**config.mk**
```make
export PLATFORM = ihp-sg13g2
export DESIGN_NAME = mlsu_tile_predecoder
export DESIGN_NICKNAME = d
export VERILOG_FILES = /design/src/rtl/riva_pkg.sv /design/src/rtl/mlsu_predec_fifo.sv /design/src/rtl/mlsu_tile_predecoder.sv
export SDC_FILE = /design/constraint.sdc
export NUM_CORES = 1
export LEC_CHECK = 0
export BUFFER_PORTS_ARGS = -buffer_cell sg13g2_buf_2
export CORE_MARGIN = 25
export CORE_UTILIZATION = 55
export CTS_BUF_LIST = sg13g2_buf_8
export CTS_CLUSTER_DIAMETER = 200
export DETAILED_ROUTE_END_ITERATION = 6
export GPL_ROUTABILITY_DRIVEN = 0
export PLACE_DENSITY = 0.77
export SLEW_MARGIN = 40
export SYNTH_ARGS = -nofsm -noshare
export SYNTH_HDL_FRONTEND = slang
export SYNTH_HIERARCHICAL = 1
export SYNTH_SLANG_ARGS = --single-unit
```
**constraint.sdc**
```tcl
create_clock -name clk_i -period 4.32 [get_ports clk_i]
set_input_delay 0.864 -clock clk_i [delete_from_list [all_inputs] [get_ports clk_i]]
set_output_delay 0.864 -clock clk_i [all_outputs]
set_load 0.01 [all_outputs]
```
**src/rtl/riva_pkg.sv**
```systemverilog
// Shared types for the MLSU tile pre-decoder.
// mop_e names the walk encodings carried on req_mop_i. mlsu_tile_entry_t is
// the entry layout at the default widths; the top module rebuilds the same
// layout at its own parameter widths.
package riva_pkg;

  localparam int unsigned ADDR_W_DEF = 64;
  localparam int unsigned TILE_W_DEF = 8;
  localparam int unsigned ID_W_DEF   = 4;

  typedef enum logic [1:0] {
    MOP_ROW  = 2'd0,
    MOP_COL  = 2'd1,
    MOP_RCOL = 2'd2,
    MOP_ILL  = 2'd3
  } mop_e;

  typedef enum logic {
    ST_IDLE   = 1'b0,
    ST_EXPAND = 1'b1
  } predec_state_e;

  typedef struct packed {
    logic [ID_W_DEF-1:0]   id;
    logic [ADDR_W_DEF-1:0] addr;
    logic [TILE_W_DEF-1:0] tile_idx;
    logic                  last;
    logic [2:0]            mode;
    logic [1:0]            sew;
    logic                  is_load;
  } mlsu_tile_entry_t;

  // One-hot walk mode reported downstream (1 << mop).
  function automatic logic [2:0] mop_onehot(input mop_e mop);
    logic [2:0] oh;
    oh = 3'b000;
    oh[mop] = 1'b1;
    return oh;
  endfunction

endpackage

```
**src/rtl/mlsu_predec_fifo.sv**
```systemverilog
// Generic registered FIFO (no fall-through). An entry pushed in cycle N is
// visible on data_o in cycle N+1. flush_i empties the FIFO next cycle and
// blocks any push in the flush cycle.
module mlsu_predec_fifo #(
  parameter type         T     = logic [7:0],
  parameter int unsigned DEPTH = 4
) (
  input  logic clk_i,
  input  logic rst_ni,
  input  logic flush_i,
  input  logic push_i,
  input  T     data_i,
  input  logic pop_i,
  output T     data_o,
  output logic full_o,
  output logic empty_o
);

  localparam int unsigned PTR_W = $clog2(DEPTH);

  T                 mem_q [DEPTH];
  logic [PTR_W-1:0] wr_ptr_q, rd_ptr_q;
  logic [PTR_W:0]   count_q;
  logic             do_push, do_pop;

  assign full_o  = (count_q == (PTR_W+1)'(DEPTH));
  assign empty_o = (count_q == '0);
  assign data_o  = mem_q[rd_ptr_q];

  // A push into a full FIFO is only taken when a pop frees a slot this cycle.
  assign do_push = push_i && !flush_i && (!full_o || pop_i);
  assign do_pop  = pop_i && !empty_o;

  // Entry storage.
  always_ff @(posedge clk_i or negedge rst_ni) begin
    if (!rst_ni) begin
      for (int i = 0; i < int'(DEPTH); i++) mem_q[i] <= '0;
    end else if (do_push) begin
      mem_q[wr_ptr_q] <= data_i;
    end
  end

  // Read/write pointers and occupancy.
  always_ff @(posedge clk_i or negedge rst_ni) begin
    if (!rst_ni) begin
      wr_ptr_q <= '0;
      rd_ptr_q <= '0;
      count_q  <= '0;
    end else if (flush_i) begin
      wr_ptr_q <= '0;
      rd_ptr_q <= '0;
      count_q  <= '0;
    end else begin
      if (do_push) wr_ptr_q <= wr_ptr_q + 1'b1;
      if (do_pop)  rd_ptr_q <= rd_ptr_q + 1'b1;
      case ({do_push, do_pop})
        2'b10:   count_q <= count_q + 1'b1;
        2'b01:   count_q <= count_q - 1'b1;
        default: count_q <= count_q;
      endcase
    end
  end

endmodule

```
**src/rtl/mlsu_tile_predecoder.sv**
```systemverilog
// MLSU tile request pre-decoder: captures one matrix load/store request and
// expands it into one entry per tile row/column (row, column, reverse column
// walks), buffered in a registered output FIFO.
// Optional build macro MLSU_PREDEC_PERF_EN adds perf_entries_o/perf_stall_o.
//
// Handshakes: both ports are valid/ready; a transfer happens on a rising
// clock edge where valid and ready are both high. Payload must be held while
// valid is high and ready is low, and predec_* are held stable likewise.
module mlsu_tile_predecoder
  import riva_pkg::*;
#(
  parameter int unsigned ADDR_W     = ADDR_W_DEF,
  parameter int unsigned TILE_W     = TILE_W_DEF,
  parameter int unsigned ID_W       = ID_W_DEF,
  parameter int unsigned DEPTH      = 4,
  parameter int unsigned ADDR_SHIFT = 1
) (
  input  logic              clk_i,
  input  logic              rst_ni,
  input  logic              flush_i,
  input  logic              req_valid_i,
  output logic              req_ready_o,
  input  logic [ID_W-1:0]   req_id_i,
  input  logic [ADDR_W-1:0] req_base_addr_i,
  input  logic [ADDR_W-1:0] req_stride_i,
  input  logic [TILE_W-1:0] req_tile_i,
  input  logic [1:0]        req_mop_i,
  input  logic [1:0]        req_sew_i,
  input  logic              req_is_load_i,
  output logic              predec_valid_o,
  input  logic              predec_ready_i,
  output logic [ID_W-1:0]   predec_id_o,
  output logic [ADDR_W-1:0] predec_addr_o,
  output logic [TILE_W-1:0] predec_tile_idx_o,
  output logic              predec_last_o,
  output logic [2:0]        predec_mode_o,
  output logic [1:0]        predec_sew_o,
  output logic              predec_is_load_o,
  output logic              err_o,
  output logic              busy_o
`ifdef MLSU_PREDEC_PERF_EN
  ,
  output logic [31:0]       perf_entries_o,
  output logic [31:0]       perf_stall_o
`endif
);

  typedef struct packed {
    logic [ID_W-1:0]   id;
    logic [ADDR_W-1:0] addr;
    logic [TILE_W-1:0] tile_idx;
    logic              last;
    logic [2:0]        mode;
    logic [1:0]        sew;
    logic              is_load;
  } entry_t;

  predec_state_e     state_q, state_d;
  logic [ID_W-1:0]   id_q;
  mop_e              mop_q;
  logic [1:0]        sew_q;
  logic              is_load_q;
  logic [ADDR_W-1:0] stride_q, addr_q, addr_next;
  logic [TILE_W-1:0] cnt_q, idx_q;
  logic              err_q;

  logic   enq_valid, enq_ready, enq_fire, accept, req_legal, cnt_last;
  logic   fifo_full, fifo_empty, deq_fire;
  entry_t enq_entry, deq_entry;

  assign cnt_last  = (cnt_q == TILE_W'(1));
  assign req_legal = (mop_e'(req_mop_i) != MOP_ILL) && (req_tile_i != '0);
  assign accept    = req_valid_i && req_ready_o;
  assign enq_ready = !fifo_full || predec_ready_i;
  assign enq_fire  = enq_valid && enq_ready;
  assign deq_fire  = !fifo_empty && predec_ready_i;

  // FSM state register.
  always_ff @(posedge clk_i or negedge rst_ni) begin
    if (!rst_ni) state_q <= ST_IDLE;
    else         state_q <= state_d;
  end

  // FSM next state: flush wins; the final enqueue may chain straight into a new request.
  always_comb begin
    state_d = state_q;
    if (flush_i) begin
      state_d = ST_IDLE;
    end else begin
      case (state_q)
        ST_IDLE:   if (accept && req_legal) state_d = ST_EXPAND;
        ST_EXPAND: if (enq_fire && cnt_last) state_d = (accept && req_legal) ? ST_EXPAND : ST_IDLE;
        default:   state_d = ST_IDLE;
      endcase
    end
  end

  // FSM outputs: request ready and enqueue attempt.
  always_comb begin
    req_ready_o = 1'b0;
    enq_valid   = 1'b0;
    if (!flush_i) begin
      case (state_q)
        ST_IDLE:   req_ready_o = 1'b1;
        ST_EXPAND: begin
          enq_valid   = 1'b1;
          req_ready_o = cnt_last && enq_ready;
        end
        default: ;
      endcase
    end
  end

  // Address of the following entry, modulo 2^ADDR_W.
  always_comb begin
    case (mop_q)
      MOP_ROW:  addr_next = addr_q + (ADDR_W'(1) << sew_q);
      MOP_COL:  addr_next = addr_q + stride_q;
      MOP_RCOL: addr_next = addr_q - stride_q;
      default:  addr_next = addr_q;
    endcase
  end

  // Request capture and per-entry walk registers.
  always_ff @(posedge clk_i or negedge rst_ni) begin
    if (!rst_ni) begin
      id_q      <= '0;
      mop_q     <= MOP_ROW;
      sew_q     <= '0;
      is_load_q <= 1'b0;
      stride_q  <= '0;
      addr_q    <= '0;
      cnt_q     <= '0;
      idx_q     <= '0;
    end else if (flush_i) begin
      cnt_q <= '0;
    end else if (accept && req_legal) begin
      id_q      <= req_id_i;
      mop_q     <= mop_e'(req_mop_i);
      sew_q     <= req_sew_i;
      is_load_q <= req_is_load_i;
      stride_q  <= req_stride_i;
      addr_q    <= req_base_addr_i << ADDR_SHIFT;
      cnt_q     <= req_tile_i;
      idx_q     <= '0;
    end else if (enq_fire) begin
      cnt_q  <= cnt_q - 1'b1;
      idx_q  <= idx_q + 1'b1;
      addr_q <= addr_next;
    end
  end

  // Error pulse the cycle after an illegal request is accepted.
  always_ff @(posedge clk_i or negedge rst_ni) begin
    if (!rst_ni) err_q <= 1'b0;
    else         err_q <= accept && !req_legal;
  end

  // Entry assembled from the walk registers.
  always_comb begin
    enq_entry          = '0;
    enq_entry.id       = id_q;
    enq_entry.addr     = addr_q;
    enq_entry.tile_idx = idx_q;
    enq_entry.last     = cnt_last;
    enq_entry.mode     = mop_onehot(mop_q);
    enq_entry.sew      = sew_q;
    enq_entry.is_load  = is_load_q;
  end

  mlsu_predec_fifo #(
    .T     (entry_t),
    .DEPTH (DEPTH)
  ) u_fifo (
    .clk_i   (clk_i),
    .rst_ni  (rst_ni),
    .flush_i (flush_i),
    .push_i  (enq_fire),
    .data_i  (enq_entry),
    .pop_i   (predec_ready_i),
    .data_o  (deq_entry),
    .full_o  (fifo_full),
    .empty_o (fifo_empty)
  );

  assign predec_valid_o    = !fifo_empty;
  assign predec_id_o       = deq_entry.id;
  assign predec_addr_o     = deq_entry.addr;
  assign predec_tile_idx_o = deq_entry.tile_idx;
  assign predec_last_o     = deq_entry.last;
  assign predec_mode_o     = deq_entry.mode;
  assign predec_sew_o      = deq_entry.sew;
  assign predec_is_load_o  = deq_entry.is_load;
  assign err_o             = err_q;
  assign busy_o            = (state_q != ST_IDLE) || !fifo_empty;

`ifdef MLSU_PREDEC_PERF_EN
  logic [31:0] perf_entries_q, perf_stall_q;

  // Saturating counters of dequeued entries and full-FIFO expansion cycles; reset only.
  always_ff @(posedge clk_i or negedge rst_ni) begin
    if (!rst_ni) begin
      perf_entries_q <= '0;
      perf_stall_q   <= '0;
    end else begin
      if (deq_fire && (perf_entries_q != '1)) perf_entries_q <= perf_entries_q + 1'b1;
      if ((state_q == ST_EXPAND) && fifo_full && (perf_stall_q != '1))
        perf_stall_q <= perf_stall_q + 1'b1;
    end
  end

  assign perf_entries_o = perf_entries_q;
  assign perf_stall_o   = perf_stall_q;
`else
  logic unused_deq_fire;
  assign unused_deq_fire = deq_fire;
`endif

endmodule

```
==> out/metrics.yaml, run 1 <==
global_route:
  antenna_found_initial: 0
  overflow: 0
  grt_pass1_vias: 23493
  grt_use_total: 0.112
  grt_max_degree: 17
  grt_first_pass_wirelength_um: 169000
finish:
  diodes: 0
  area_delta_synth_final_pct: 11.6
  final_net_count: 3572
  fillCellCount: 4365
  drive_above_1_share: 0.142
  mostFrequentLayoutCell: "buf_1"
  layoutNonFillerInstCount: 3423
  final_area_um2: 58100
  final_cell_mix: "buf_1 (576), dfrbpq_1 (491), mux2_1 (375)"
  fin_util: 0.626
clock_network:
  ctsRootBufferMaster: "buf_8"
  cts_buffer_depth: 3
  cts_sinks: 494
  htreeDepth: 4
  clk_latency_ns: 0.39
  cts_inserted_buffers: 79
  cts_tree: "built"
  clk_pin_slew_ns: 0.04
pwr:
  p_per_area_nw_per_um2: 248
  peakVddDrop_mv: 12.2
  leakage_nw: 2560
  power_mw: 14.4
placement:
  pre_cts_ws_ns: -0.252
  hpwlAfterDp_um: 85900
  port_buffers: 235
  dp.cells: 3195
  postPlaceCellArea_um2: 54600
drt:
  num_vias: 22861
  routed_via_density: 6.68
  detail_route.wl_per_cell_um: 33.0
  drc: 0
  dr.pass1.iters: 5
  ant_nets: 0
  first_iter_violations: 1361
  wl_um: 113000
sta:
  drv_slew: 0
  fin_ws_ns: -0.406
  slew_headroom: 0.710
  hold_violations: 0
  max_clock_freq_ghz: 0.212
  tns_ns: -2.01
  fin_crit_sh: 1.09
  holdWs_ns: 0.316
  fin_crit_ns: 4.73
  setup_violations: 9
  rsz0062_at_grt: "true"
  worst_pin_slew_ns: 0.727
  drv_fanout: 1
  finClkSkew_ns: 0.0344
logic_synthesis:
  synth_cell_type_count: 39
  synth_top_cell_area_share: 0.465
  ys.flop_type: "dfrbpq_1"
  syn_area_um2: 52000
  syn_inst: 2732
  yosysTopAreaCell: "dfrbpq_1"
  synth_area_leaders: "dfrbpq_1 (47%), mux2_1 (13%), mux4_1 (6.1%)"
  ys_warn_count: 4
  synth.avg_cell_area_um2: 19.0
  ys_ff_latch: 494
  syn_nets: 2882
  yosysSeqAreaShare: 0.465
setup_path:
  start_kind: "flip-flop"
  critPathKind: "reg2reg"
  critPathCaptureType: "flip-flop"
  crit_fanout: 4
  crit_arrival_ns: 4.98
  worst_r2r_path_depth: 36
  crit_slowest_cell: "or4_1"
  max_stage_delay_ns: 0.28
  crit_required_ns: 4.58
run_status:
  violations: "fanout limit, setup timing"
  status: "finished, violations left"
floorplan:
  die_area_um2: 128000
  num_io_pins: 237
  die_y_um: 358
  die_w_um: 358
  nWellTaps: 0
  rows: 80
  coreArea_um2: 92800
  initial_utilization: 0.561
min_path:
  holdPathStages: 1
  hold_path_class: "reg2reg"
job:
  cap_viol_max_count: 0
[final timing paths]
check                           startpoint           endpoint  slack [ns]
hold reg to reg            u_fifo/mem_q[8]    u_fifo/mem_q[8]        0.32
max in group asynchronous           rst_ni  u_fifo/mem_q[129]        2.32
setup / recovery               stride_q[1]         addr_q[63]       -0.41
hold / removal             u_fifo/mem_q[8]    u_fifo/mem_q[8]        0.32
setup reg to reg               stride_q[1]         addr_q[63]       -0.41
min in group asynchronous           rst_ni  u_fifo/mem_q[178]        0.94
[report_power, final]
part / internal, mW / switching, mW
Combinational: 2.00 / 2.13
Sequential: 7.25 / 0.503
Clock: 1.38 / 1.16
Total: 10.6 / 3.79
[worst max-delay path, delay by kind of cell (launching register included)]
kind,cells,cell delay (ns)
AOI/OAI and AO/OA,21,2.53
xor gates and xnor gates,2,0.21
buffers and inverters,6,0.69
DFF,1,0.19
and+or+nand+nor,7,0.98
[flip-flops by register name, summed over array words and instances (netlist names), 3 cells and up]
signal and cells:
cnt_q 8, u_fifo/count_q 3, stride_q 64, idx_q 8, id_q 4, u_fifo/mem_q 332
addr_q 64
[synthesized netlist by cell type (4+ instances only)]
master / n
nor3_2: 4
buf_4: 25
nand3_1: 38
xor2_1: 36
nand2b_2: 4
a221oi_1: 38
or3_1: 18
nand3b_1: 18
a22oi_1: 44
nand2_1: 195
nor2_1: 198
nand2b_1: 49
mux2_1: 375
nand4_1: 16
inv_1: 98
mux4_1: 83
xnor2_1: 144
and4_1: 8
a21oi_1: 106
buf_1: 163
buf_16: 16
nor2b_1: 25
nor4_2: 7
and2_1: 31
o21ai_1: 218
or4_1: 10
buf_8: 27
a21oi_2: 9
nor4_1: 21
nor3_1: 58
a21o_1: 43
and3_1: 12
dfrbpq_1: 494
buf_2: 62
or2_1: 32
[routing by layer]
layer   up-vias  routed length (um)  GRT usage  share of wire
Metal2    10727               54200      0.258           0.48
Metal3      743               53700      0.192           0.48
Metal5        -                 478   0.000854         0.0042
Metal1    11365                   -          -              -
Metal4       26                4470    0.00476          0.040
[cells by family after synthesis]
family	Yosys count	synth area share
compound gates	459	0.0896
mux	458	0.192
simple gates	750	0.127
buf+inv	391	0.0770
flops	494	0.465
xor+xnor	180	0.0502
[layout make-up]
class / instances / area (um^2) / area share
clock inverters: 1 / 7.26 / 0.000125
inverters: 98 / 535 / 0.00922
flip-flops and latches: 494 / 24200 / 0.417
repair buffers: 902 / 7330 / 0.126
multi-input cells: 1847 / 24100 / 0.415
clock buffers: 81 / 1910 / 0.0329
[timing repair]
action | CTS | global route
pin swaps | 46 | 64
resized for setup | 23 | 72
hold buffers | 0 | 0
setup endpoints to repair | 5 | 16
setup buffers | 134 | 52
(Power assumes the default switching activity.)
==> inputs of run 2 (changes only) <==
--- a/config.mk
+++ b/config.mk
@@ -7,12 +7,12 @@
 export LEC_CHECK = 0
 export BUFFER_PORTS_ARGS = -buffer_cell sg13g2_buf_2
 export CORE_MARGIN = 25
-export CORE_UTILIZATION = 55
-export CTS_BUF_LIST = sg13g2_buf_8
+export CORE_UTILIZATION = 30
+export CTS_BUF_LIST = sg13g2_buf_16
 export CTS_CLUSTER_DIAMETER = 200
 export DETAILED_ROUTE_END_ITERATION = 6
 export GPL_ROUTABILITY_DRIVEN = 0
-export PLACE_DENSITY = 0.77
+export PLACE_DENSITY = 0.46
 export SLEW_MARGIN = 40
 export SYNTH_ARGS = -nofsm -noshare
 export SYNTH_HDL_FRONTEND = slang
==> out/metrics.yaml, run 2 (synthesis results as in run 1) <==
run_status:
  status: "finished, violations left"
  violations: "fanout limit, setup timing"
sta:
  hold_violations: 0
  drv_fanout: 1
  slew_headroom: 0.674
  holdWs_ns: 0.314
  fin_ws_ns: -0.516
  max_clock_freq_ghz: 0.207
  finClkSkew_ns: 0.0138
  setup_violations: 8
  rsz0062_at_grt: "true"
  fin_crit_ns: 4.84
  worst_pin_slew_ns: 0.817
  drv_slew: 0
  fin_crit_sh: 1.12
clock_network:
  cts_inserted_buffers: 79
  cts_tree: "built"
  clk_latency_ns: 0.34
  holdBufCountCts: 0
  cts_sinks: 494
  ctsRootBufferMaster: "buf_16"
  clk_pin_slew_ns: 0.03
  htreeDepth: 4
  cts_buffer_depth: 3
drt:
  detail_route.wl_per_cell_um: 35.5
  wl_um: 127000
  drc: 0
  routed_via_density: 6.30
  ant_nets: 0
  dr.pass1.iters: 5
  num_vias: 22551
  first_iter_violations: 1050
setup_path:
  r2r_setup_slack_ns: -0.52
  crit_required_ns: 4.52
  worstReg2RegStart: "stride_q[1]"
  r2r-end: "addr_q[12]"
  crit_fanout: 4
  critPathKind: "reg2reg"
  start_kind: "flip-flop"
  max_stage_delay_ns: 0.31
  crit_arrival_ns: 5.04
  cp_common_cell: "buf_1"
  crit_slowest_cell: "or4_1"
  critPathCaptureType: "flip-flop"
  worst_r2r_path_depth: 53
floorplan:
  die_y_um: 466
  rows: 109
  die_area_um2: 218000
  nWellTaps: 0
  coreArea_um2: 171000
  die_w_um: 466
  initial_utilization: 0.304
  num_io_pins: 237
global_route:
  overflow: 0
  grt_first_pass_wirelength_um: 186000
  grt_use_total: 0.0747
  grt_max_degree: 17
  antenna_found_initial: 0
  grt_pass1_vias: 23973
pwr:
  clock_power_share: 0.258
  p_per_area_nw_per_um2: 265
  peakVddDrop_mv: 5.52
  switching_share: 0.254
  cellInternalPower_mw: 12.0
  power_frac_seq: 0.480
  combPwrFrac: 0.262
  leakage_nw: 7240
  switchingPower_mw: 4.11
finish:
  area_delta_synth_final_pct: 17.2
  mostFrequentLayoutCell: "buf_1"
  drive_above_1_share: 0.135
  layoutNonFillerInstCount: 3582
  top_regs: "u_fifo/mem_q x332, addr_q x64, stride_q x64"
  largest-register: "u_fifo/mem_q"
  fin_util: 0.356
  diodes: 0
  final_net_count: 3731
  largest_register_ffs: 332
  final_cell_mix: "buf_1 (731), dfrbpq_1 (492), mux2_1 (375)"
placement:
  hpwlAfterDp_um: 99600
  dp.cells: 3341
  port_buffers: 235
min_path:
  hold-path-endpoint: "u_fifo/mem_q[3]"
  holdPathStages: 1
  hold_path_class: "reg2reg"
  hold_start: "u_fifo/mem_q[3]"
job:
  cap_viol_max_count: 0
run 2: cell types whose count changed in the layout (fill, tap and decap cells not counted), moves of 2 or more:
cell,before,now
buf_1,576,731
buf_16,0,81
buf_8,91,11
buf_4,9,12
nand2_1,190,193
nand2_2,8,5
a21o_1,41,43
a21o_2,3,1
nor4_1,14,16
nor4_2,14,12
run 2: worst max path at each step:
stage	startpoint	endpoint	slack, ns	cells after the start
global placement	stride_q[4]	addr_q[62]	-0.36	32
floorplan	stride_q[0]	addr_q[62]	0.08	41
detailed placement	stride_q[4]	addr_q[62]	-0.37	32
finish	stride_q[1]	addr_q[12]	-0.52	53
CTS	stride_q[3]	addr_q[63]	-0.25	34
global route	stride_q[1]	addr_q[12]	-0.81	53
run 2: power by group through the flow:
| stage | registers, mW | clock network, mW | logic, mW |
|---|---|---|---|
| after global routing | 7.84 | 4.40 | 4.72 |
| final | 7.76 | 4.18 | 4.24 |
| after detailed placement | 7.80 | 0 | 3.98 |
| after floorplan | 7.58 | 0 | 2.72 |
| after global placement | 7.77 | 0 | 3.94 |
| after CTS | 7.76 | 4.22 | 4.16 |
run 2: repair_timing:
item	CTS	global route
pin swaps	48	73
resized for setup	30	38
setup endpoints to repair	7	14
setup buffers	145	80
run 2: final cells by class:
| cell class | instances | area [um^2] |
|---|---|---|
| fill | 10848 | 110000 |
| sequential | 494 | 24200 |
| multi-input combinational | 1847 | 24000 |
| timing repair buffer | 1061 | 8520 |
| clock buffer | 81 | 3670 |
| inverter | 98 | 535 |
| clock inverter | 1 | 7.26 |
run 2: critical path, delay by kind of cell, from the launching register on:
family	cells	cell delay, ns
AND/OR/NAND/NOR	3	0.54
AO/OA/AOI/OAI	3	0.39
buffers and inverters	44	3.23
flip-flops	1	0.19
XOR/XNOR	3	0.35
run 2: through the flow:
step / power [mW] / TNS [ns] / area (um^2) / worst slack (ns)
3_3_place_gp: 11.7 / -1.54 / 55800 / -0.358
4_1_cts: 16.1 / -1.87 / 60700 / -0.252
3_5_place_dp: 11.8 / -1.64 / 55800 / -0.371
2_1_floorplan: 10.3 / 0 / 52000 / 0.0840
6_report: 16.2 / -1.72 / 61000 / -0.516
5_1_grt: 17.0 / -4.95 / 61000 / -0.809
run 2: per-layer routing:
metal	vias to the layer above	wire length (um)	global-route usage
Metal1	11700	-	-
Metal2	10487	66200	0.177
Metal3	361	58400	0.125
Metal4	3	2420	0.00115
Metal5	-	49	0
==> inputs of run 3 (changes only) <==
--- a/config.mk
+++ b/config.mk
@@ -5,14 +5,15 @@
 export SDC_FILE = /design/constraint.sdc
 export NUM_CORES = 1
 export LEC_CHECK = 0
-export BUFFER_PORTS_ARGS = -buffer_cell sg13g2_buf_2
+export CORE_ASPECT_RATIO = 2
 export CORE_MARGIN = 25
 export CORE_UTILIZATION = 30
 export CTS_BUF_LIST = sg13g2_buf_16
 export CTS_CLUSTER_DIAMETER = 200
 export DETAILED_ROUTE_END_ITERATION = 6
+export DONT_BUFFER_PORTS = 1
 export GPL_ROUTABILITY_DRIVEN = 0
-export PLACE_DENSITY = 0.46
+export PLACE_DENSITY = 0.44
 export SLEW_MARGIN = 40
 export SYNTH_ARGS = -nofsm -noshare
 export SYNTH_HDL_FRONTEND = slang
==> out/metrics.yaml, run 3 (synthesis results as in run 1) <==
finish:
  mostFrequentLayoutCell: "buf_1"
  final_area_um2: 59200
  diodes: 0
  largest_register_ffs: 332
  largest-register: "u_fifo/mem_q"
  layoutNonFillerInstCount: 3371
  top_regs: "u_fifo/mem_q x332, addr_q x64, stride_q x64"
  final_cell_mix: "buf_1 (752), dfrbpq_1 (488), mux2_1 (375)"
  fin_util: 0.344
  area_delta_synth_final_pct: 13.8
  drive_above_1_share: 0.0727
  final_net_count: 3520
clock_network:
  holdBufCountCts: 0
  htreeDepth: 4
  cts_tree: "built"
  cts_buffer_depth: 3
  cts_sinks: 494
  ctsRootBufferMaster: "buf_16"
  cts_inserted_buffers: 79
  clk_pin_slew_ns: 0.03
  clk_latency_ns: 0.35
sta:
  tns_ns: -3.53
  worst_pin_slew_ns: 0.817
  fin_crit_ns: 4.87
  max_clock_freq_ghz: 0.205
  fin_crit_sh: 1.13
  finClkSkew_ns: 0.0127
  setup_violations: 11
  holdWs_ns: 0.314
  slew_headroom: 0.674
  drv_slew: 0
  fin_ws_ns: -0.552
  rsz0062_at_grt: "true"
  hold_violations: 0
  drv_fanout: 1
floorplan:
  die_area_um2: 220000
  initial_utilization: 0.302
  die_w_um: 344
  die_y_um: 639
  nWellTaps: 0
  rows: 155
  num_io_pins: 237
  coreArea_um2: 172000
pwr:
  peakVddDrop_mv: 3.88
  p_per_area_nw_per_um2: 271
  leakage_nw: 7400
  power_mw: 16.1
global_route:
  grt_use_total: 0.0769
  antenna_found_initial: 2
  grt_pass1_vias: 22725
  grt_first_pass_wirelength_um: 187000
  overflow: 0
  grt_max_degree: 23
drt:
  detail_route.wl_per_cell_um: 38.7
  wl_um: 131000
  drc: 0
  first_iter_violations: 1099
  routed_via_density: 6.57
  dr.pass1.iters: 5
  num_vias: 22156
  ant_nets: 0
setup_path:
  setup.worst_path.start: "stride_q[14]"
  r2r_setup_slack_ns: -0.55
  crit_fanout: 5
  start_kind: "flip-flop"
  crit_arrival_ns: 5.09
  crit_slowest_cell: "dfrbpq_2"
  crit_required_ns: 4.54
  critPathCaptureType: "flip-flop"
  max_stage_delay_ns: 0.18
  worstReg2RegStart: "stride_q[14]"
  critPathKind: "reg2reg"
  cp_common_cell: "buf_1"
placement:
  hpwlAfterDp_um: 103000
  dp.cells: 3139
  port_buffers: 0
  postPlaceCellArea_um2: 54000
  pre_cts_ws_ns: -0.511
job:
  cap_viol_max_count: 0
min_path:
  hold_path_class: "reg2reg"
  hold_start: "u_fifo/mem_q[264]"
run_status:
  violations: "fanout limit, setup timing"
  status: "finished, violations left"
==> run 3: routing by layer <==
layer / track usage / up-vias / routed length, um
Metal2: 0.199 / 10444 / 73200
Metal5: 0 / - / 14
Metal4: 0.000993 / 2 / 3110
Metal1: - / 11284 / -
Metal3: 0.115 / 426 / 54200
==> run 3: repair_timing <==
action | in CTS | in global routing
resized for setup | 36 | 33
setup buffers | 85 | 100
endpoints found under the hold margin | 0 | 0
pin swaps | 59 | 67
setup endpoints to repair | 8 | 11
==> run 3: worst max-delay path: cells and delay by family (launching register included) <==
kind                   cells  cell delay, ns
XOR/XNOR                   3            0.34
AO/OA/AOI/OAI              4            0.41
AND/OR/NAND/NOR            6            0.83
flip-flops                 1            0.18
buffers and inverters     41            2.96
==> run 3: worst paths after layout <==
check                                         end  cells after the start
worst max-delay path                   addr_q[35]                     54
worst min-delay path            u_fifo/mem_q[264]                      1
worst max register to register         addr_q[35]                     54
worst min register to register  u_fifo/mem_q[264]                      1
max in group asynchronous       u_fifo/mem_q[101]                      6
min in group asynchronous              addr_q[41]                      2
==> run 3: layout make-up <==
cell class | count | area (um^2)
repair buffers | 850 | 6810
flip-flops and latches | 494 | 24200
multi-input cells | 1847 | 24000
clock buffers | 81 | 3670
fillers | 10890 | 113000
clock inverters | 1 | 7.26
inverters | 98 | 535
==> run 3: where the power goes <==
| group | switching (mW) | internal (mW) | total [mW] |
|---|---|---|---|
| Clock | 1.46 | 2.72 | 4.19 |
| Sequential | 0.484 | 7.26 | 7.75 |
| Combinational | 2.16 | 1.97 | 4.13 |
